### src/rtl/pipelined_shifter_pkg.sv
// Shared types and helpers for the pipelined shift/rotate unit.
//   shift_op_t      : operation codes (5..7 are treated as SLL)
//   bit_reverse     : reverse the low w bits of a 64-bit word
//   stage_of_level  : register stage that computes mux level k
//   first_level     : lowest mux level computed in stage s
//   is_left/is_rot  : op decode helpers
package shifter_pkg;

    typedef enum logic [2:0] {
        SLL = 3'd0,
        SRL = 3'd1,
        SRA = 3'd2,
        ROL = 3'd3,
        ROR = 3'd4
    } shift_op_t;

    localparam int MAX_W = 64;

    function automatic logic [MAX_W-1:0] bit_reverse(input logic [MAX_W-1:0] x, input int w);
        logic [MAX_W-1:0] r;
        r = '0;
        for (int i = 0; i < MAX_W; i++)
            if (i < w) r[i] = x[w-1-i];
        return r;
    endfunction

    function automatic int stage_of_level(input int k, input int l, input int stages);
        return (k * stages) / l;
    endfunction

    // Smallest k with stage_of_level(k) == s, i.e. ceil(s*L/STAGES).
    function automatic int first_level(input int s, input int l, input int stages);
        return (s * l + stages - 1) / stages;
    endfunction

    // Left ops run through the right-only datapath bit-reversed.
    function automatic logic is_left(input logic [2:0] op);
        return !(op == SRL || op == SRA || op == ROR);
    endfunction

    function automatic logic is_rot(input logic [2:0] op);
        return (op == ROL || op == ROR);
    endfunction

endpackage

### src/rtl/pipelined_shifter_if.sv
// Request/response bundle of the pipelined shifter.
//   slave  : the shifter side (takes operations, drives results)
//   master : the issuing/consuming side
interface pipelined_shifter_if #(
    parameter int WIDTH = 32,
    parameter int TAG_W = 5
);
    import shifter_pkg::*;
    localparam int AW = $clog2(WIDTH);

    logic             i_valid;
    logic             o_ready;
    logic [2:0]       i_op;     // shift_op_t encoding
    logic [WIDTH-1:0] i_in;
    logic [AW-1:0]    i_amt;
    logic [TAG_W-1:0] i_tag;
    logic             o_valid;
    logic             i_ready;
    logic [WIDTH-1:0] o_out;
    logic [TAG_W-1:0] o_tag;

    modport slave (
        input  i_valid, i_op, i_in, i_amt, i_tag, i_ready,
        output o_ready, o_valid, o_out, o_tag
    );

    modport master (
        output i_valid, i_op, i_in, i_amt, i_tag, i_ready,
        input  o_ready, o_valid, o_out, o_tag
    );
endinterface

### src/rtl/pipelined_shifter_stage.sv
// One pipeline stage: mux levels FIRST_LVL..LAST_LVL of the right-shift
// network followed by the stage register and its valid bit.
//   clk_i, rst_ni : clock, synchronous active-low reset (valid bit only)
//   flush_i       : drop the stage content at the next edge
//   en_i          : stage may load (it is empty or its content moves on)
//   *_i           : payload from the previous stage (or the entry logic)
//   *_o           : registered payload and valid
module shifter_stage
    import shifter_pkg::*;
#(
    parameter int WIDTH     = 32,
    parameter int TAG_W     = 5,
    parameter int FIRST_LVL = 0,
    parameter int LAST_LVL  = 0,
    localparam int AW       = $clog2(WIDTH)
) (
    input  logic             clk_i,
    input  logic             rst_ni,
    input  logic             flush_i,
    input  logic             en_i,
    input  logic             valid_i,
    input  logic [WIDTH-1:0] data_i,
    input  logic [2:0]       op_i,
    input  logic [AW-1:0]    amt_i,
    input  logic             fill_i,
    input  logic [TAG_W-1:0] tag_i,
    output logic             valid_o,
    output logic [WIDTH-1:0] data_o,
    output logic [2:0]       op_o,
    output logic [AW-1:0]    amt_o,
    output logic             fill_o,
    output logic [TAG_W-1:0] tag_o
);

    logic             valid_q, valid_d;
    logic [WIDTH-1:0] data_q, data_d;
    logic [2:0]       op_q;
    logic [AW-1:0]    amt_q;
    logic             fill_q;
    logic [TAG_W-1:0] tag_q;

    // Right shift by n; vacated bits take the wrapped-out bits for rotates,
    // otherwise the fill bit. The index wraps naturally at AW bits.
    function automatic logic [WIDTH-1:0] shr_level(input logic [WIDTH-1:0] d, input int n,
                                                   input logic rot, input logic fill);
        logic [WIDTH-1:0] r;
        logic [AW-1:0]    idx;
        r = '0;
        for (int i = 0; i < WIDTH; i++) begin
            idx = AW'(i + n);
            if ((i + n < WIDTH) || rot) r[i] = d[idx];
            else                        r[i] = fill;
        end
        return r;
    endfunction

    always_comb begin
        data_d = data_i;
        for (int k = FIRST_LVL; k <= LAST_LVL; k++)
            if (amt_i[k]) data_d = shr_level(data_d, 1 << k, is_rot(op_i), fill_i);
    end

    always_comb begin
        valid_d = valid_q;
        if (flush_i)   valid_d = 1'b0;
        else if (en_i) valid_d = valid_i;
    end

    always_ff @(posedge clk_i) begin
        if (!rst_ni) valid_q <= 1'b0;
        else         valid_q <= valid_d;
    end

    // Payload loads only with a real operation so a held or idle stage
    // keeps its outputs stable.
    always_ff @(posedge clk_i) begin
        if (en_i && valid_i) begin
            data_q <= data_d;
            op_q   <= op_i;
            amt_q  <= amt_i;
            fill_q <= fill_i;
            tag_q  <= tag_i;
        end
    end

    assign valid_o = valid_q;
    assign data_o  = data_q;
    assign op_o    = op_q;
    assign amt_o   = amt_q;
    assign fill_o  = fill_q;
    assign tag_o   = tag_q;

endmodule

### src/rtl/pipelined_shifter.sv
// Pipelined shift/rotate unit with valid/ready flow control, tag and flush.
//   i_clk    : clock
//   i_rst_n  : synchronous active-low reset (clears all valid bits)
//   i_flush  : drop every in-flight op and any op offered this cycle
//   bus      : slave side of pipelined_shifter_if (op in, result out)
// Results appear STAGES cycles after acceptance when not stalled.
module pipelined_shifter
    import shifter_pkg::*;
#(
    parameter int WIDTH  = 32,
    parameter int STAGES = 2,
    parameter int TAG_W  = 5
) (
    input  logic i_clk,
    input  logic i_rst_n,
    input  logic i_flush,
    pipelined_shifter_if.slave bus
);

    localparam int L = $clog2(WIDTH);

    // Index 0 is the entry point, index s+1 is the output of stage s.
    logic [STAGES:0]             vld_p;
    logic [STAGES:0][WIDTH-1:0]  data_p;
    logic [STAGES:0][2:0]        op_p;
    logic [STAGES:0][L-1:0]      amt_p;
    logic [STAGES:0]             fill_p;
    logic [STAGES:0][TAG_W-1:0]  tag_p;
    logic [STAGES-1:0]           en;
    logic                        unused_tail;

    // Entry: left ops are reversed so the network only shifts right;
    // SRA fills with the operand MSB captured here.
    assign vld_p[0]  = bus.i_valid;
    assign data_p[0] = is_left(bus.i_op) ? WIDTH'(bit_reverse(64'(bus.i_in), WIDTH)) : bus.i_in;
    assign op_p[0]   = bus.i_op;
    assign amt_p[0]  = bus.i_amt;
    assign fill_p[0] = (bus.i_op == SRA) ? bus.i_in[WIDTH-1] : 1'b0;
    assign tag_p[0]  = bus.i_tag;

    // Combinational ready chain from the consumer back to the entry: a stage
    // loads when it is empty or its successor loads, so bubbles collapse.
    always_comb begin
        en = '0;
        en[STAGES-1] = !vld_p[STAGES] || bus.i_ready;
        for (int s = STAGES - 2; s >= 0; s--)
            en[s] = !vld_p[s+1] || en[s+1];
    end

    for (genvar s = 0; s < STAGES; s++) begin : g_stage
        localparam int FL = first_level(s, L, STAGES);
        localparam int LL = first_level(s + 1, L, STAGES) - 1;

        shifter_stage #(
            .WIDTH(WIDTH), .TAG_W(TAG_W), .FIRST_LVL(FL), .LAST_LVL(LL)
        ) u_stage (
            .clk_i   (i_clk),
            .rst_ni  (i_rst_n),
            .flush_i (i_flush),
            .en_i    (en[s]),
            .valid_i (vld_p[s]),
            .data_i  (data_p[s]),
            .op_i    (op_p[s]),
            .amt_i   (amt_p[s]),
            .fill_i  (fill_p[s]),
            .tag_i   (tag_p[s]),
            .valid_o (vld_p[s+1]),
            .data_o  (data_p[s+1]),
            .op_o    (op_p[s+1]),
            .amt_o   (amt_p[s+1]),
            .fill_o  (fill_p[s+1]),
            .tag_o   (tag_p[s+1])
        );
    end

    // Amount and fill are fully consumed by the last stage.
    assign unused_tail = ^{amt_p[STAGES], fill_p[STAGES]};

    // Exit: undo the entry reversal for left ops.
    assign bus.o_ready = en[0];
    assign bus.o_valid = vld_p[STAGES];
    assign bus.o_tag   = tag_p[STAGES];
    assign bus.o_out   = is_left(op_p[STAGES]) ? WIDTH'(bit_reverse(64'(data_p[STAGES]), WIDTH))
                                               : data_p[STAGES];

endmodule

### src/flat_wrapper.sv
// flat-port wrapper written by rule: the top's interface ports become plain ports
module pipelined_shifter_flat import shifter_pkg::*;
#(
    parameter int WIDTH  = 32,
    parameter int STAGES = 2,
    parameter int TAG_W  = 5
)
  (i_clk, i_rst_n, i_flush, bus_i_valid, bus_i_op, bus_i_in, bus_i_amt, bus_i_tag, bus_i_ready, bus_o_ready, bus_o_valid, bus_o_out, bus_o_tag);
  pipelined_shifter_if #(.WIDTH(WIDTH), .TAG_W(TAG_W)) bus_i ();
  input  logic i_clk;
  input  logic i_rst_n;
  input  logic i_flush;
  input wire logic [$bits(bus_i.i_valid)-1:0] bus_i_valid;
  input wire logic [$bits(bus_i.i_op)-1:0] bus_i_op;
  input wire logic [$bits(bus_i.i_in)-1:0] bus_i_in;
  input wire logic [$bits(bus_i.i_amt)-1:0] bus_i_amt;
  input wire logic [$bits(bus_i.i_tag)-1:0] bus_i_tag;
  input wire logic [$bits(bus_i.i_ready)-1:0] bus_i_ready;
  output wire logic [$bits(bus_i.o_ready)-1:0] bus_o_ready;
  output wire logic [$bits(bus_i.o_valid)-1:0] bus_o_valid;
  output wire logic [$bits(bus_i.o_out)-1:0] bus_o_out;
  output wire logic [$bits(bus_i.o_tag)-1:0] bus_o_tag;
  assign bus_i.i_valid = bus_i_valid;
  assign bus_i.i_op = bus_i_op;
  assign bus_i.i_in = bus_i_in;
  assign bus_i.i_amt = bus_i_amt;
  assign bus_i.i_tag = bus_i_tag;
  assign bus_i.i_ready = bus_i_ready;
  assign bus_o_ready = bus_i.o_ready;
  assign bus_o_valid = bus_i.o_valid;
  assign bus_o_out = bus_i.o_out;
  assign bus_o_tag = bus_i.o_tag;
  pipelined_shifter #(.WIDTH(WIDTH), .STAGES(STAGES), .TAG_W(TAG_W)) u_core (.i_clk(i_clk), .i_rst_n(i_rst_n), .i_flush(i_flush), .bus(bus_i));
endmodule
### config.mk
export PLATFORM = asap7
export DESIGN_NAME = pipelined_shifter_flat
export DESIGN_NICKNAME = d
export VERILOG_FILES = /design/src/rtl/pipelined_shifter_pkg.sv /design/src/rtl/pipelined_shifter_if.sv /design/src/rtl/pipelined_shifter_stage.sv /design/src/rtl/pipelined_shifter.sv /design/src/flat_wrapper.sv
export SDC_FILE = /design/constraint.sdc
export NUM_CORES = 1
export LEC_CHECK = 0
export BUFFER_PORTS_ARGS = -buffer_cell BUFx2_ASAP7_75t_R
export CORE_UTILIZATION = 30
export CORNER = BC
export DETAILED_ROUTE_END_ITERATION = 7
export PLACE_DENSITY = 0.54
export SLEW_MARGIN = 20
export SYNTH_ARGS = -nofsm -noshare
export SYNTH_HDL_FRONTEND = slang
export SYNTH_SLANG_ARGS = --single-unit
### constraint.sdc
# times in ps, capacitances in fF
create_clock -name i_clk -period 215 [get_ports i_clk]
set_input_delay 43 -clock i_clk [delete_from_list [all_inputs] [get_ports i_clk]]
set_output_delay 43 -clock i_clk [all_outputs]
set_load 0.5 [all_outputs]
== Yosys cells after proc, flatten, opt, wreduce, memory -nomap -nowiden ==
Cells that the tools add are included.

* Output and inout port bits: 39
* Register bits after elaboration: 88
* Bits of input ports: 50
* Logic and storage cells: 72

* Eq/ne operators: 9
* Bitwise logic cells: 1
* Multiplexer cells: 39
* Reductions and logical operators: 13

{| class="wikitable"
|+ Operator list
! cell !! number
|-
| 32-bit two-way mux || 7
|-
| 1-bit two-way mux || 32
|-
| 3-bit by 2-bit equality test with 1-bit output, second input constant || 4
|-
| 3-bit equality test, second input constant || 3
|-
| 1-bit logical OR || 8
|-
| 3-bit by 1-bit equality test with 1-bit output, second input constant || 2
|-
| 1-bit logical AND || 2
|-
| 1-bit zero test || 2
|-
| 2-bit OR reduction || 1
|-
| 1-bit NOT || 1
|}

== Longest topological paths before layout ==
Gate-level depths: netlist of the first run.

* Depth after elaboration: 10
* Depth in mapped cells: 9
* Mapped depth without buffers: 6

== Hierarchy ==
Synthesis of the first run repeated with hierarchy kept, for this count alone.

* Cell total of the unflattened synthesis: 896
* Area total of the unflattened synthesis: 102.906 um^2

{| class="wikitable"
|+ By module, submodules not included
! module !! sequential area each (um^2) !! cells each !! area an instance (um^2) !! times used
|-
| shifter_stage (u_core.g_stage[0].u_stage) || 13.705 || 410 || 46.131 || 1
|-
| shifter_stage (u_core.g_stage[1].u_stage) || 13.705 || 324 || 38.447 || 1
|-
| pipelined_shifter || 0.000 || 162 || 18.327 || 1
|}

== Worst setup path after synthesis of the first run ==
Ideal clock, no wire load.

* Path kind: input to register
* Start point: input port bus_i_op[2]
* End point: register u_core.g_stage[0].u_stage.data_q[2]
* Setup slack: -12.8 ps
* Data arrival time: 217.7 ps
* Setup time: 10.1 ps
* Stages on the path: 8
* Data required time: 204.9 ps
* Path through: BUFx6f XNOR2x1 AO21x2 BUFx6f AO21x1 OA22x2 AO21x1 OA211x2

* Cells in the longest elaborated chain, start to end: 7

{| class="wikitable"
|+ RTL lines
! item !! line !! text
|-
| start: declaration || flat_wrapper.sv:14 || <nowiki>input wire logic [$bits(bus_i.i_op)-1:0] bus_i_op;</nowiki>
|-
| 3-bit by 1-bit equality test with 1-bit output or 3-bit by 2-bit equality test with 1-bit output (tied branches) || pipelined_shifter_pkg.sv:38 || <nowiki>return !(op == SRL || op == SRA || op == ROR);</nowiki>
|-
| 1-bit logical OR || pipelined_shifter_pkg.sv:38 ||
|-
| 1-bit logical OR * || pipelined_shifter_pkg.sv:38 ||
|-
| 32-bit two-way mux * || pipelined_shifter.sv:35 || <nowiki>assign data_p[0] = is_left(bus.i_op) ? WIDTH'(bit_reverse(64'(bus.i_in), WIDTH)) : bus.i_in;</nowiki>
|-
| 32-bit two-way mux * (3 in a row) || pipelined_shifter_stage.sv:60 || <nowiki>if (amt_i[k]) data_d = shr_level(data_d, 1 << k, is_rot(op_i), fill_i);</nowiki>
|-
| end signal: assignment || pipelined_shifter_stage.sv:78 || <nowiki>data_q <= data_d;</nowiki>
|-
| end: declaration || pipelined_shifter_stage.sv:36 || <nowiki>logic [WIDTH-1:0] data_q, data_d;</nowiki>
|}

Mark *: on every way between the ends. The rest lies on a longest branch, timed or not.
A chain may end at the register's enable or synchronous reset.

== Worst setup path after layout of the first run ==
* Start point: register u_core.g_stage[1].u_stage.op_q[1]
* End point: output port bus_o_out[23]

* Cells in the longest elaborated chain, start to end: 4

{| class="wikitable"
|+ RTL lines
! item !! line !! text
|-
| start: declaration || pipelined_shifter_stage.sv:37 || <nowiki>logic [2:0] op_q;</nowiki>
|-
| start signal: assignment || pipelined_shifter_stage.sv:79 || <nowiki>op_q <= op_i;</nowiki>
|-
| 3-bit by 1-bit equality test with 1-bit output or 3-bit by 2-bit equality test with 1-bit output (tied branches) || pipelined_shifter_pkg.sv:38 ||
|-
| 1-bit logical OR || pipelined_shifter_pkg.sv:38 ||
|-
| 1-bit logical OR * || pipelined_shifter_pkg.sv:38 ||
|-
| 32-bit two-way mux * || pipelined_shifter.sv:83 || <nowiki>assign bus.o_out = is_left(op_p[STAGES]) ? WIDTH'(bit_reverse(64'(data_p[STAGES]), WIDTH))</nowiki>
|-
| end: declaration || flat_wrapper.sv:21 || <nowiki>output wire logic [$bits(bus_i.o_out)-1:0] bus_o_out;</nowiki>
|}

Marks and branches as above.

==> results of run 1 <==
## sequential cells by signal, summed over array words and instances (netlist names)
signal / count
u_core.g_stage.u_stage.fill_o: 1
u_core.g_stage.u_stage.amt_o: 2
u_core.g_stage.u_stage.op_o: 6
u_core.g_stage.u_stage.tag_o: 10
u_core.g_stage.u_stage.valid_o: 2
u_core.g_stage.u_stage.data_o: 64
## final timing paths
kind	to	slack (ps)	cells past startpoint
max reg2reg	u_core.g_stage[1].u_stage.data_o[17]	16	6
max	bus_o_out[23]	-32	6
min reg2reg	u_core.g_stage[0].u_stage.data_o[31]	39	1
min	u_core.g_stage[0].u_stage.tag_o[2]	4	2
## final cells by class
| type | instances | area [um2] | area share, % |
|---|---|---|---|
| repair buffers | 176 | 15.5 | 13.5 |
| multi-input cells | 584 | 66.6 | 57.9 |
| clock inverters | 4 | 0.685 | 0.596 |
| flip-flops and latches | 85 | 24.8 | 21.5 |
| well taps | 132 | 3.85 | 3.35 |
| inverters | 38 | 1.66 | 1.44 |
| clock buffers | 12 | 1.91 | 1.66 |
## cells in the mapped netlist (2+ instances only)
master    count  share of area [%]
NOR2x1       21                1.9
AO22x1       20                2.7
AO21x1       67                6.0
OA211x2      12                1.4
AO222x2       2               0.36
AO31x2        5                1.2
AOI22x1       4               0.59
AO21x2        2               0.21
AO221x1      31                4.6
OA222x2       6                1.1
OR2x2        12                1.1
AO211x2       3               0.71
OR3x1        13                1.2
AND2x2       89                7.9
OAI21x1      30                3.6
OA22x2        4               0.59
BUFx2        61                4.5
BUFx3         5               0.44
OR4x1         5               0.52
OA31x2       10                2.2
OA21x2       56                5.8
AND3x1       18                1.6
XOR2x2        2               0.33
AOI221x1     25                5.2
OAI22x1       3               0.44
BUFx6f        5               0.74
INVx1        38                1.7
NAND3x1       3               0.49
AOI21x1      47                5.6
DFFHQNx1     85                 25
NAND2x1      50                4.4
AOI211x1     13                2.3
AND4x1       26                2.7
## metal layers
metal,wire length (um),track usage (%)
M2,1060,17.3
M4,128,1.48
M3,1110,13.6
M5,41,1.43
M7,0,0
M6,0,0
## cell families after synthesis
| kind of cell | after synthesis | synth area share (%) |
|---|---|---|
| xor gates and xnor gates | 3 | 0.504 |
| buffers and inverters | 110 | 7.51 |
| AOI/OAI and AO/OA | 343 | 44.9 |
| DFF | 85 | 25.2 |
| and+or+nand+nor | 238 | 21.9 |
## critical path, delay by kind of cell, from the launching register on
| kind | cells | cell delay (ps) |
|---|---|---|
| AO/OA/AOI/OAI | 2 | 43 |
| flip-flops | 1 | 47 |
| buffers and inverters | 2 | 31 |
| XOR/XNOR | 1 | 24 |
| AND/OR/NAND/NOR | 1 | 9 |
## power by group through the flow
stage / combinational (W) / clock [W] / sequential, W
floorplan: 0.000823 / 0 / 0.000876
global placement: 0.00108 / 0 / 0.000894
detailed placement: 0.00109 / 0 / 0.000894
CTS: 0.00115 / 0.000500 / 0.000872
global route: 0.00120 / 0.000519 / 0.000882
finish: 0.00114 / 0.000495 / 0.000873
## stage by stage
step           utilization [%]  instances  hold slack (ps)
2_1_floorplan                -        779             35.3
3_3_place_gp              34.5       1006             38.6
3_5_place_dp              34.5       1006             38.6
4_1_cts                   35.7       1029             2.35
5_1_grt                   35.8       1031            0.484
6_report                  35.8       1031             4.24
## what timing repair did
action	4_1_cts	5_1_grt
gates cloned	3	0
setup buffers	4	2
gates resized for setup	27	3
pin swaps	1	0
setup endpoints to repair	33	33
## layout by cell type, fill, tap and decap left out, types with 5 or more instances in the layout
master	n
OAI21x1	30
AND2x2	86
AO221x1	31
OR4x1	5
OA222x2	6
OR3x1	12
AO22x1	19
OR2x2	12
INVx1	38
AND3x1	18
AOI211x1	13
AO21x2	5
BUFx2	72
DFFHQNx1	85
BUFx3	83
OA21x2	56
AO21x1	64
AND4x1	26
BUFx6f	20
OA31x2	10
AOI221x1	25
OA211x2	12
NAND2x1	47
AOI21x1	47
AO31x2	5
BUFx4	9
NOR2x1	21
==> qor.yml, run 1 <==
clocking:
  clock_latency_ps: 50
  numCtsBuffers: 9
  cts-root-buf: "BUFx4"
  clockBufferDepth: 2
  cts_sinks: 85
  cts_max_level: 3
  cts_tree: "built"
  hold_buffers: 0
  cts.clk_slew.worst_paths_ps: 22
power:
  p_int_w: 0.00164
  p_clk_share_pct: 19.7
  p_leak_nw: 68.8
  ir_drop_uv: 5380
  power_density_mw_per_mm2: 21800
  switching_share_pct: 34.5
  power_switching_w: 0.000867
  power.total_w: 0.00251
  pwr-share-comb_pct: 45.5
  p_seq_share_pct: 34.8
critical_path:
  crit_fanout: 7
  cpPeakStageDelay_ps: 47
  slowest_stage: "DFFHQNx1"
  cp-start-kind: "register"
  cp.required_ps: 172
  cp-end-kind: "output pin"
  worstPathCellList: "XOR2x2 > AO21x2 > BUFx6f > NAND2x1 > OA21x2 > BUFx3"
  reg2reg_from: "u_core.g_stage[0].u_stage.op_o[2]"
  worst-setup-path-type: "reg -> out"
  crit_arrival_ps: 204
  crit_start: "u_core.g_stage[1].u_stage.op_o[1]"
place:
  place_area_um2: 111
  gp_congestion: 0.554
  dp_slack_ps: -20.0
  dp_hpwl_um: 1900
  io_buffers: 88
timing:
  period_share_pct: 115
  drv_slew: 0
  worst_slew_pin_slew_ps: 81.9
  final.min_clock_period_ps: 247
  finalSetupViolCount: 32
  fin_setup_tns_ps: -921
  slew_headroom_pct: 74.4
  rsz0062_at_grt: "true"
  hold_viol: 0
  fin_ws_ps: -31.7
  max_freq_ghz: 4.05
  clock_skew_ps: 3.70
drt:
  wl_um: 2340
  drc: 0
  drt_iter0_drc: 207
  vias: 7649
  firstDrtPassIters: 4
  wire_per_inst_um: 2.27
  ant_nets: 0
  avgViaCountPerCell: 7.42
status:
  status: "finished with violations"
  violations: "negative setup slack"
yosys:
  synthCells: 779
  syn_nets: 829
  ys_warn_count: 1
  netlist_area_um2: 98.4
  async_flop_share_pct: 0
  syn_avg_cell_area_um2: 0.126
  ys.flop_type: "DFFHQNx1"
  ys_seq_elements: 85
  synth.distinct_cells: 39
  yosysSeqAreaShare_pct: 25.2
die:
  die_h_um: 20.1
  ioPinCount: 89
  core_um2: 321
  die_w_um: 20.1
  start_util_pct: 30.6
  dieArea_um2: 404
  row_count: 66
finish:
  antennaDiodeCount: 0
  layout-drive-gt1-share_pct: 45.1
  fillers: 1614
  syn2layout_area_growth_pct: 17.0
  design_area_um2: 115
  nets: 944
global_route:
  overflow: 0
  grt_pass1_vias: 6961
  grt_pass1_wl_um: 3660
  grt_max_degree: 40
  grt_use_total_pct: 6.97
job:
  cap_violations: 0
min_path:
  hold_start: "bus_i_tag[2]"
  hp-class: "in -> reg"
(Power assumes the default switching activity.)
==> run 2: changes to the inputs <==
--- a/config.mk
+++ b/config.mk
@@ -9,7 +9,6 @@
 export CORE_UTILIZATION = 30
 export CORNER = BC
 export DETAILED_ROUTE_END_ITERATION = 7
-export PLACE_DENSITY = 0.54
 export SLEW_MARGIN = 20
 export SYNTH_ARGS = -nofsm -noshare
 export SYNTH_HDL_FRONTEND = slang
==> qor.yml, run 2 (same netlist as run 1, synthesis figures left out) <==
status:
  status: "finished with violations"  # unchanged
  violations: "negative setup slack"  # unchanged
clocking:
  cts_tree: "built"  # unchanged
  cts.clk_slew.worst_paths_ps: 20  # was 22 ps
  numCtsBuffers: 9  # unchanged
  cts_sinks: 85  # unchanged
  clock_latency_ps: 49  # was 50 ps
  cts-root-buf: "BUFx4"  # unchanged
  clockBufferDepth: 2  # unchanged
  cts_max_level: 3  # unchanged
power:
  p_leak_nw: 68.3  # was 68.8 nW
  ir_drop_uv: 4810  # was 5380 uV
  power_density_mw_per_mm2: 21100  # was 21800 mW/mm2
finish:
  final_cell_mix: "DFFHQNx1 (85), AND2x2 (81), BUFx3 (81), BUFx2 (69), AO21x1 (64)"  # was AND2x2 (86), DFFHQNx1 (85), BUFx3 (83), BUFx2 (72), AO21x1 (64)
  regArea_um2: 24.8  # unchanged
  final_common_cell: "DFFHQNx1"  # was AND2x2
  layout-drive-gt1-share_pct: 45.2  # was 45.1%
  antennaDiodeCount: 0  # unchanged
  multi_input_area_um2: 67.2  # was 66.6 um2
  syn2layout_area_growth_pct: 16.4  # was 17.0%
  nets: 939  # was 944
  fillers: 1519  # was 1614
  final_util_pct: 35.6  # was 35.8%
  largest_register_ffs: 64  # unchanged
die:
  start_util_pct: 30.6  # unchanged
  ioPinCount: 89  # unchanged
  core_um2: 321  # unchanged
  dieArea_um2: 404  # unchanged
  row_count: 66  # unchanged
  die_h_um: 20.1  # unchanged
  die_w_um: 20.1  # unchanged
timing:
  rsz0062_at_grt: "true"  # unchanged
  max_freq_ghz: 4.01  # was 4.05 GHz
  final.min_clock_period_ps: 249  # was 247 ps
  slew_headroom_pct: 77.4  # was 74.4%
  hold_viol: 0  # unchanged
  whs_ps: 5.05  # was 4.24 ps
  clock_skew_ps: 3.41  # was 3.70 ps
  fin_ws_ps: -34.4  # was -31.7 ps
  period_share_pct: 116  # was 115%
  finalSetupViolCount: 32  # unchanged
  worst_slew_pin_slew_ps: 72.5  # was 81.9 ps
  drv_slew: 0  # unchanged
drt:
  vias: 7691  # was 7649
  ant_nets: 0  # unchanged
  drc: 0  # unchanged
  firstDrtPassIters: 4  # unchanged
  avgViaCountPerCell: 7.50  # was 7.42
  drt_iter0_drc: 250  # was 207
  wire_per_inst_um: 2.22  # was 2.27 um
  wl_um: 2280  # was 2340 um
critical_path:
  worst-setup-path-type: "reg -> out"  # unchanged
  crit_arrival_ps: 206  # was 204 ps
  crit_fanout: 8  # was 7
  cp-end-kind: "output pin"  # unchanged
  cp-start-kind: "register"  # unchanged
  cp.required_ps: 172  # about the same
min_path:
  hp-class: "in -> reg"  # unchanged
global_route:
  grt_pass1_vias: 6768  # was 6961
  grt_use_total_pct: 6.69  # was 6.97%
  grt_max_degree: 40  # unchanged
  overflow: 0  # unchanged
  grt_pass1_wl_um: 3540  # was 3660 um
place:
  gp_congestion: 0.557  # was 0.554
  dp_slack_ps: -17.9  # was -20.0 ps
  io_buffers: 88  # unchanged
  dp_hpwl_um: 1810  # was 1900 um
job:
  cap_violations: 0  # unchanged
==> run 2: cell types whose count changed in the layout (fill, tap and decap cells not counted), sizes merged <==
cell,previous run,this run
BUF,188,181
INV,41,43
==> run 2: layout make-up <==
cell class,count,share of cell area (%)
multi-input cells,584,58.7
flip-flops and latches,85,21.6
repair buffers,171,13.3
well taps,132,3.36
inverters,38,1.45
clock buffers,10,0.866
clock inverters,6,0.687
==> run 2: what timing repair did <==
item	4_1_cts	5_1_grt
hold buffers	0	0
setup buffers	3	1
resized for setup	21	27
setup endpoints to repair	32	32
pin swaps	1	3
cloned	3	1
==> run 2: report_power, final <==
part           switching, W  internal (W)
clock              0.000229      0.000128
combinational      0.000528      0.000649
sequential         0.000114      0.000764
==> run 2: routing by layer <==
metal / up-vias / wire [um] / GRT usage [%]
M1: 3106 / - / -
M2: 4238 / 1060 / 17.5
M3: 313 / 1040 / 12.2
M4: 34 / 140 / 1.48
M5: 0 / 40 / 1.41
M6: 0 / 0 / 0
M7: - / 0 / 0
==> run 2: path summary, 6_finish.rpt <==
| check | startpoint | end | slack, ps | cells after the start |
|---|---|---|---|---|
| worst max register to register | u_core.g_stage[0].u_stage.op_o[2] | u_core.g_stage[1].u_stage.data_o[25] | 11 | 6 |
| worst min-delay path | bus_i_tag[2] | u_core.g_stage[0].u_stage.tag_o[2] | 5 | 2 |
| worst min register to register | u_core.g_stage[0].u_stage.data_o[31] | u_core.g_stage[0].u_stage.data_o[31] | 39 | 1 |
| worst max-delay path | u_core.g_stage[1].u_stage.op_o[1] | bus_o_out[20] | -34 | 6 |
==> run 2: stage by stage <==
step                std cells  cell area (um2)  power [W]  setup TNS [ps]
floorplan                 779             98.9    0.00170           -91.0
global placement         1002              111    0.00197            -419
detailed placement       1002              111    0.00197            -455
CTS                      1024              113    0.00236           -1001
global route             1026              115    0.00250           -1321
finish                   1026              115    0.00241           -1010
==> run 2: critical path: stages (launching register included) <==
cell      delay (ps)
DFFHQNx1          45
XOR2x2            26
AO21x2            26
BUFx6f            19
NAND2x1            9
OA21x2            17
BUFx3             11
==> run 3: changes to the inputs <==
--- a/config.mk
+++ b/config.mk
@@ -9,6 +9,7 @@
 export CORE_UTILIZATION = 30
 export CORNER = BC
 export DETAILED_ROUTE_END_ITERATION = 7
+export RECOVER_POWER = 25
 export SLEW_MARGIN = 20
 export SYNTH_ARGS = -nofsm -noshare
 export SYNTH_HDL_FRONTEND = slang
==> qor.yml, run 3 (same netlist as run 1, synthesis figures left out) <==
drt:
  wl_um: 2280  # about the same
  drc: 0  # unchanged
  wire_per_inst_um: 2.22  # about the same
  avgViaCountPerCell: 7.51  # was 7.50
  firstDrtPassIters: 4  # unchanged
  ant_nets: 0  # unchanged
  drt_iter0_drc: 240  # was 250
  vias: 7706  # was 7691
clocking:
  hold_buffers: 0  # unchanged
  cts_tree: "built"  # unchanged
  numCtsBuffers: 9  # unchanged
  clock_latency_ps: 49  # about the same
  cts-root-buf: "BUFx4"  # unchanged
  clockBufferDepth: 2  # unchanged
  cts_sinks: 85  # unchanged
  cts_max_level: 3  # unchanged
  cts.clk_slew.worst_paths_ps: 21  # was 20 ps
power:
  pwr-share-comb_pct: 48.8  # about the same
  p_leak_nw: 68.1  # was 68.3 nW
  switching_share_pct: 36.1  # about the same
  p_seq_share_pct: 36.4  # about the same
  p_int_w: 0.00154  # about the same
  p_clk_share_pct: 14.7  # was 14.8%
  power_switching_w: 0.000870  # was 0.000871 W
  ir_drop_uv: 4810  # about the same
  power.total_w: 0.00241  # about the same
  power_density_mw_per_mm2: 21100  # about the same
min_path:
  hold_end: "u_core.g_stage[0].u_stage.tag_o[4]"  # was u_core.g_stage[0].u_stage.tag_o[2]
  whs_path_depth: 2  # unchanged
  hold_start: "bus_i_tag[4]"  # was bus_i_tag[2]
  hp-class: "in -> reg"  # unchanged
place:
  dp_hpwl_um: 1810  # unchanged
  io_buffers: 88  # unchanged
  gp_congestion: 0.557  # unchanged
  place_area_um2: 111  # unchanged
  place_inst: 1002  # unchanged
timing:
  finalSetupViolCount: 32  # unchanged
  fin_ws_ps: -34.7  # was -34.4 ps
  slew_headroom_pct: 68.0  # was 77.4%
  final.min_clock_period_ps: 250  # was 249 ps
  clock_skew_ps: 3.56  # was 3.41 ps
  worst_slew_pin_slew_ps: 102  # was 72.5 ps
  period_share_pct: 116  # about the same
  rsz0062_at_grt: "true"  # unchanged
  max_freq_ghz: 4.01  # about the same
  drv_slew: 0  # unchanged
  hold_viol: 0  # unchanged
  whs_ps: 5.15  # was 5.05 ps
global_route:
  grt_max_degree: 40  # unchanged
  overflow: 0  # unchanged
  grt_use_total_pct: 6.69  # unchanged
  grt_pass1_wl_um: 3540  # unchanged
  grt_pass1_vias: 6768  # unchanged
finish:
  final_common_cell: "DFFHQNx1"  # unchanged
  nets: 939  # unchanged
  antennaDiodeCount: 0  # unchanged
  syn2layout_area_growth_pct: 16.3  # was 16.4%
  final_cells: 1026  # unchanged
  design_area_um2: 114  # was 115 um2
  regArea_um2: 24.8  # unchanged
  layout-drive-gt1-share_pct: 45.2  # unchanged
  fillers: 1521  # was 1519
  final_util_pct: 35.6  # about the same
  multi_input_area_um2: 67.2  # unchanged
  largest_register_ffs: 64  # unchanged
  final_cell_mix: "DFFHQNx1 (85), AND2x2 (81), BUFx3 (79), BUFx2 (72), AO21x1 (64)"  # was DFFHQNx1 (85), AND2x2 (81), BUFx3 (81), BUFx2 (69), AO21x1 (64)
critical_path:
  cp-end-kind: "output pin"  # unchanged
  cp-start-kind: "register"  # unchanged
  crit_fanout: 8  # unchanged
  worstPathCellList: "XOR2x2 > AO21x2 > BUFx6f > NAND2x1 > OA21x2 > BUFx3"  # unchanged
  slowest_stage: "DFFHQNx1"  # unchanged
  r2r_slack_ps: 11  # about the same
  worst-setup-path-type: "reg -> out"  # unchanged
  timing.rr.end: "u_core.g_stage[1].u_stage.data_o[25]"  # unchanged
  r2r_cells: 6  # unchanged
  crit_arrival_ps: 207  # was 206 ps
  reg2reg_from: "u_core.g_stage[0].u_stage.op_o[2]"  # unchanged
  cpPeakStageDelay_ps: 46  # was 45 ps
  cp.required_ps: 172  # about the same
die:
  start_util_pct: 30.6  # unchanged
  die_h_um: 20.1  # unchanged
  core_um2: 321  # unchanged
  row_count: 66  # unchanged
  die_w_um: 20.1  # unchanged
  dieArea_um2: 404  # unchanged
  ioPinCount: 89  # unchanged
job:
  cap_violations: 0  # unchanged
status:
  violations: "negative setup slack"  # unchanged
  status: "finished with violations"  # unchanged
run 3: what timing repair did:
action,in CTS,in global routing
setup buffers,3,1
gates resized for setup,21,27
pin swaps,1,3
endpoints found under the setup margin,32,32
gates cloned,3,1
run 3: how the worst max path moves through the flow:
stage,from,to,slack [ps],depth (start not counted)
after floorplan,bus_i_op[0],u_core.g_stage[0].u_stage.data_o[2],-9,8
after global placement,bus_i_op[2],u_core.g_stage[0].u_stage.data_o[2],-17,8
after detailed placement,bus_i_op[2],u_core.g_stage[0].u_stage.data_o[9],-18,8
after CTS,u_core.g_stage[1].u_stage.op_o[1],bus_o_out[5],-34,6
after global routing,u_core.g_stage[1].u_stage.op_o[0],bus_o_out[29],-45,6
final,u_core.g_stage[1].u_stage.op_o[1],bus_o_out[20],-35,6
run 3: power groups by stage:
stage | logic, W | registers [W] | clock network [W]
2_1_floorplan | 0.000823 | 0.000876 | 0
3_3_place_gp | 0.00107 | 0.000893 | 0
3_5_place_dp | 0.00108 | 0.000894 | 0
4_1_cts | 0.00113 | 0.000871 | 0.000361
5_1_grt | 0.00123 | 0.000886 | 0.000377
6_report | 0.00118 | 0.000879 | 0.000356
run 3: final cells by class:
cell class                      instances  share of cell area (%)
Clock buffer                           10                   0.866
Clock inverter                          6                   0.688
Inverter                               38                    1.45
Multi-Input combinational cell        584                    58.7
Sequential cell                        85                    21.7
Tap cell                              132                    3.36
Timing Repair Buffer                  171                    13.2
run 3: per-layer routing:
| metal | up-vias | track usage [%] | routed length (um) |
|---|---|---|---|
| M1 | 3106 | - | - |
| M2 | 4249 | 17.5 | 1050 |
| M3 | 317 | 12.2 | 1040 |
| M4 | 34 | 1.48 | 141 |
| M5 | 0 | 1.41 | 40 |
| M6 | 0 | 0 | 0 |
| M7 | - | 0 | 0 |
run 3: through the flow:
step / setup WS [ps] / TNS [ps]
finish: -34.7 / -1012
floorplan: -8.97 / -91.0
CTS: -34.5 / -1001
detailed placement: -17.9 / -455
global placement: -16.6 / -419
global route: -44.5 / -1321
run 3: critical path, delay by kind of cell (launching register included):
family | cells | cell delay (ps)
compound gates | 2 | 42
xor+xnor | 1 | 26
buf+inv | 2 | 31
flops | 1 | 46
simple gates | 1 | 9
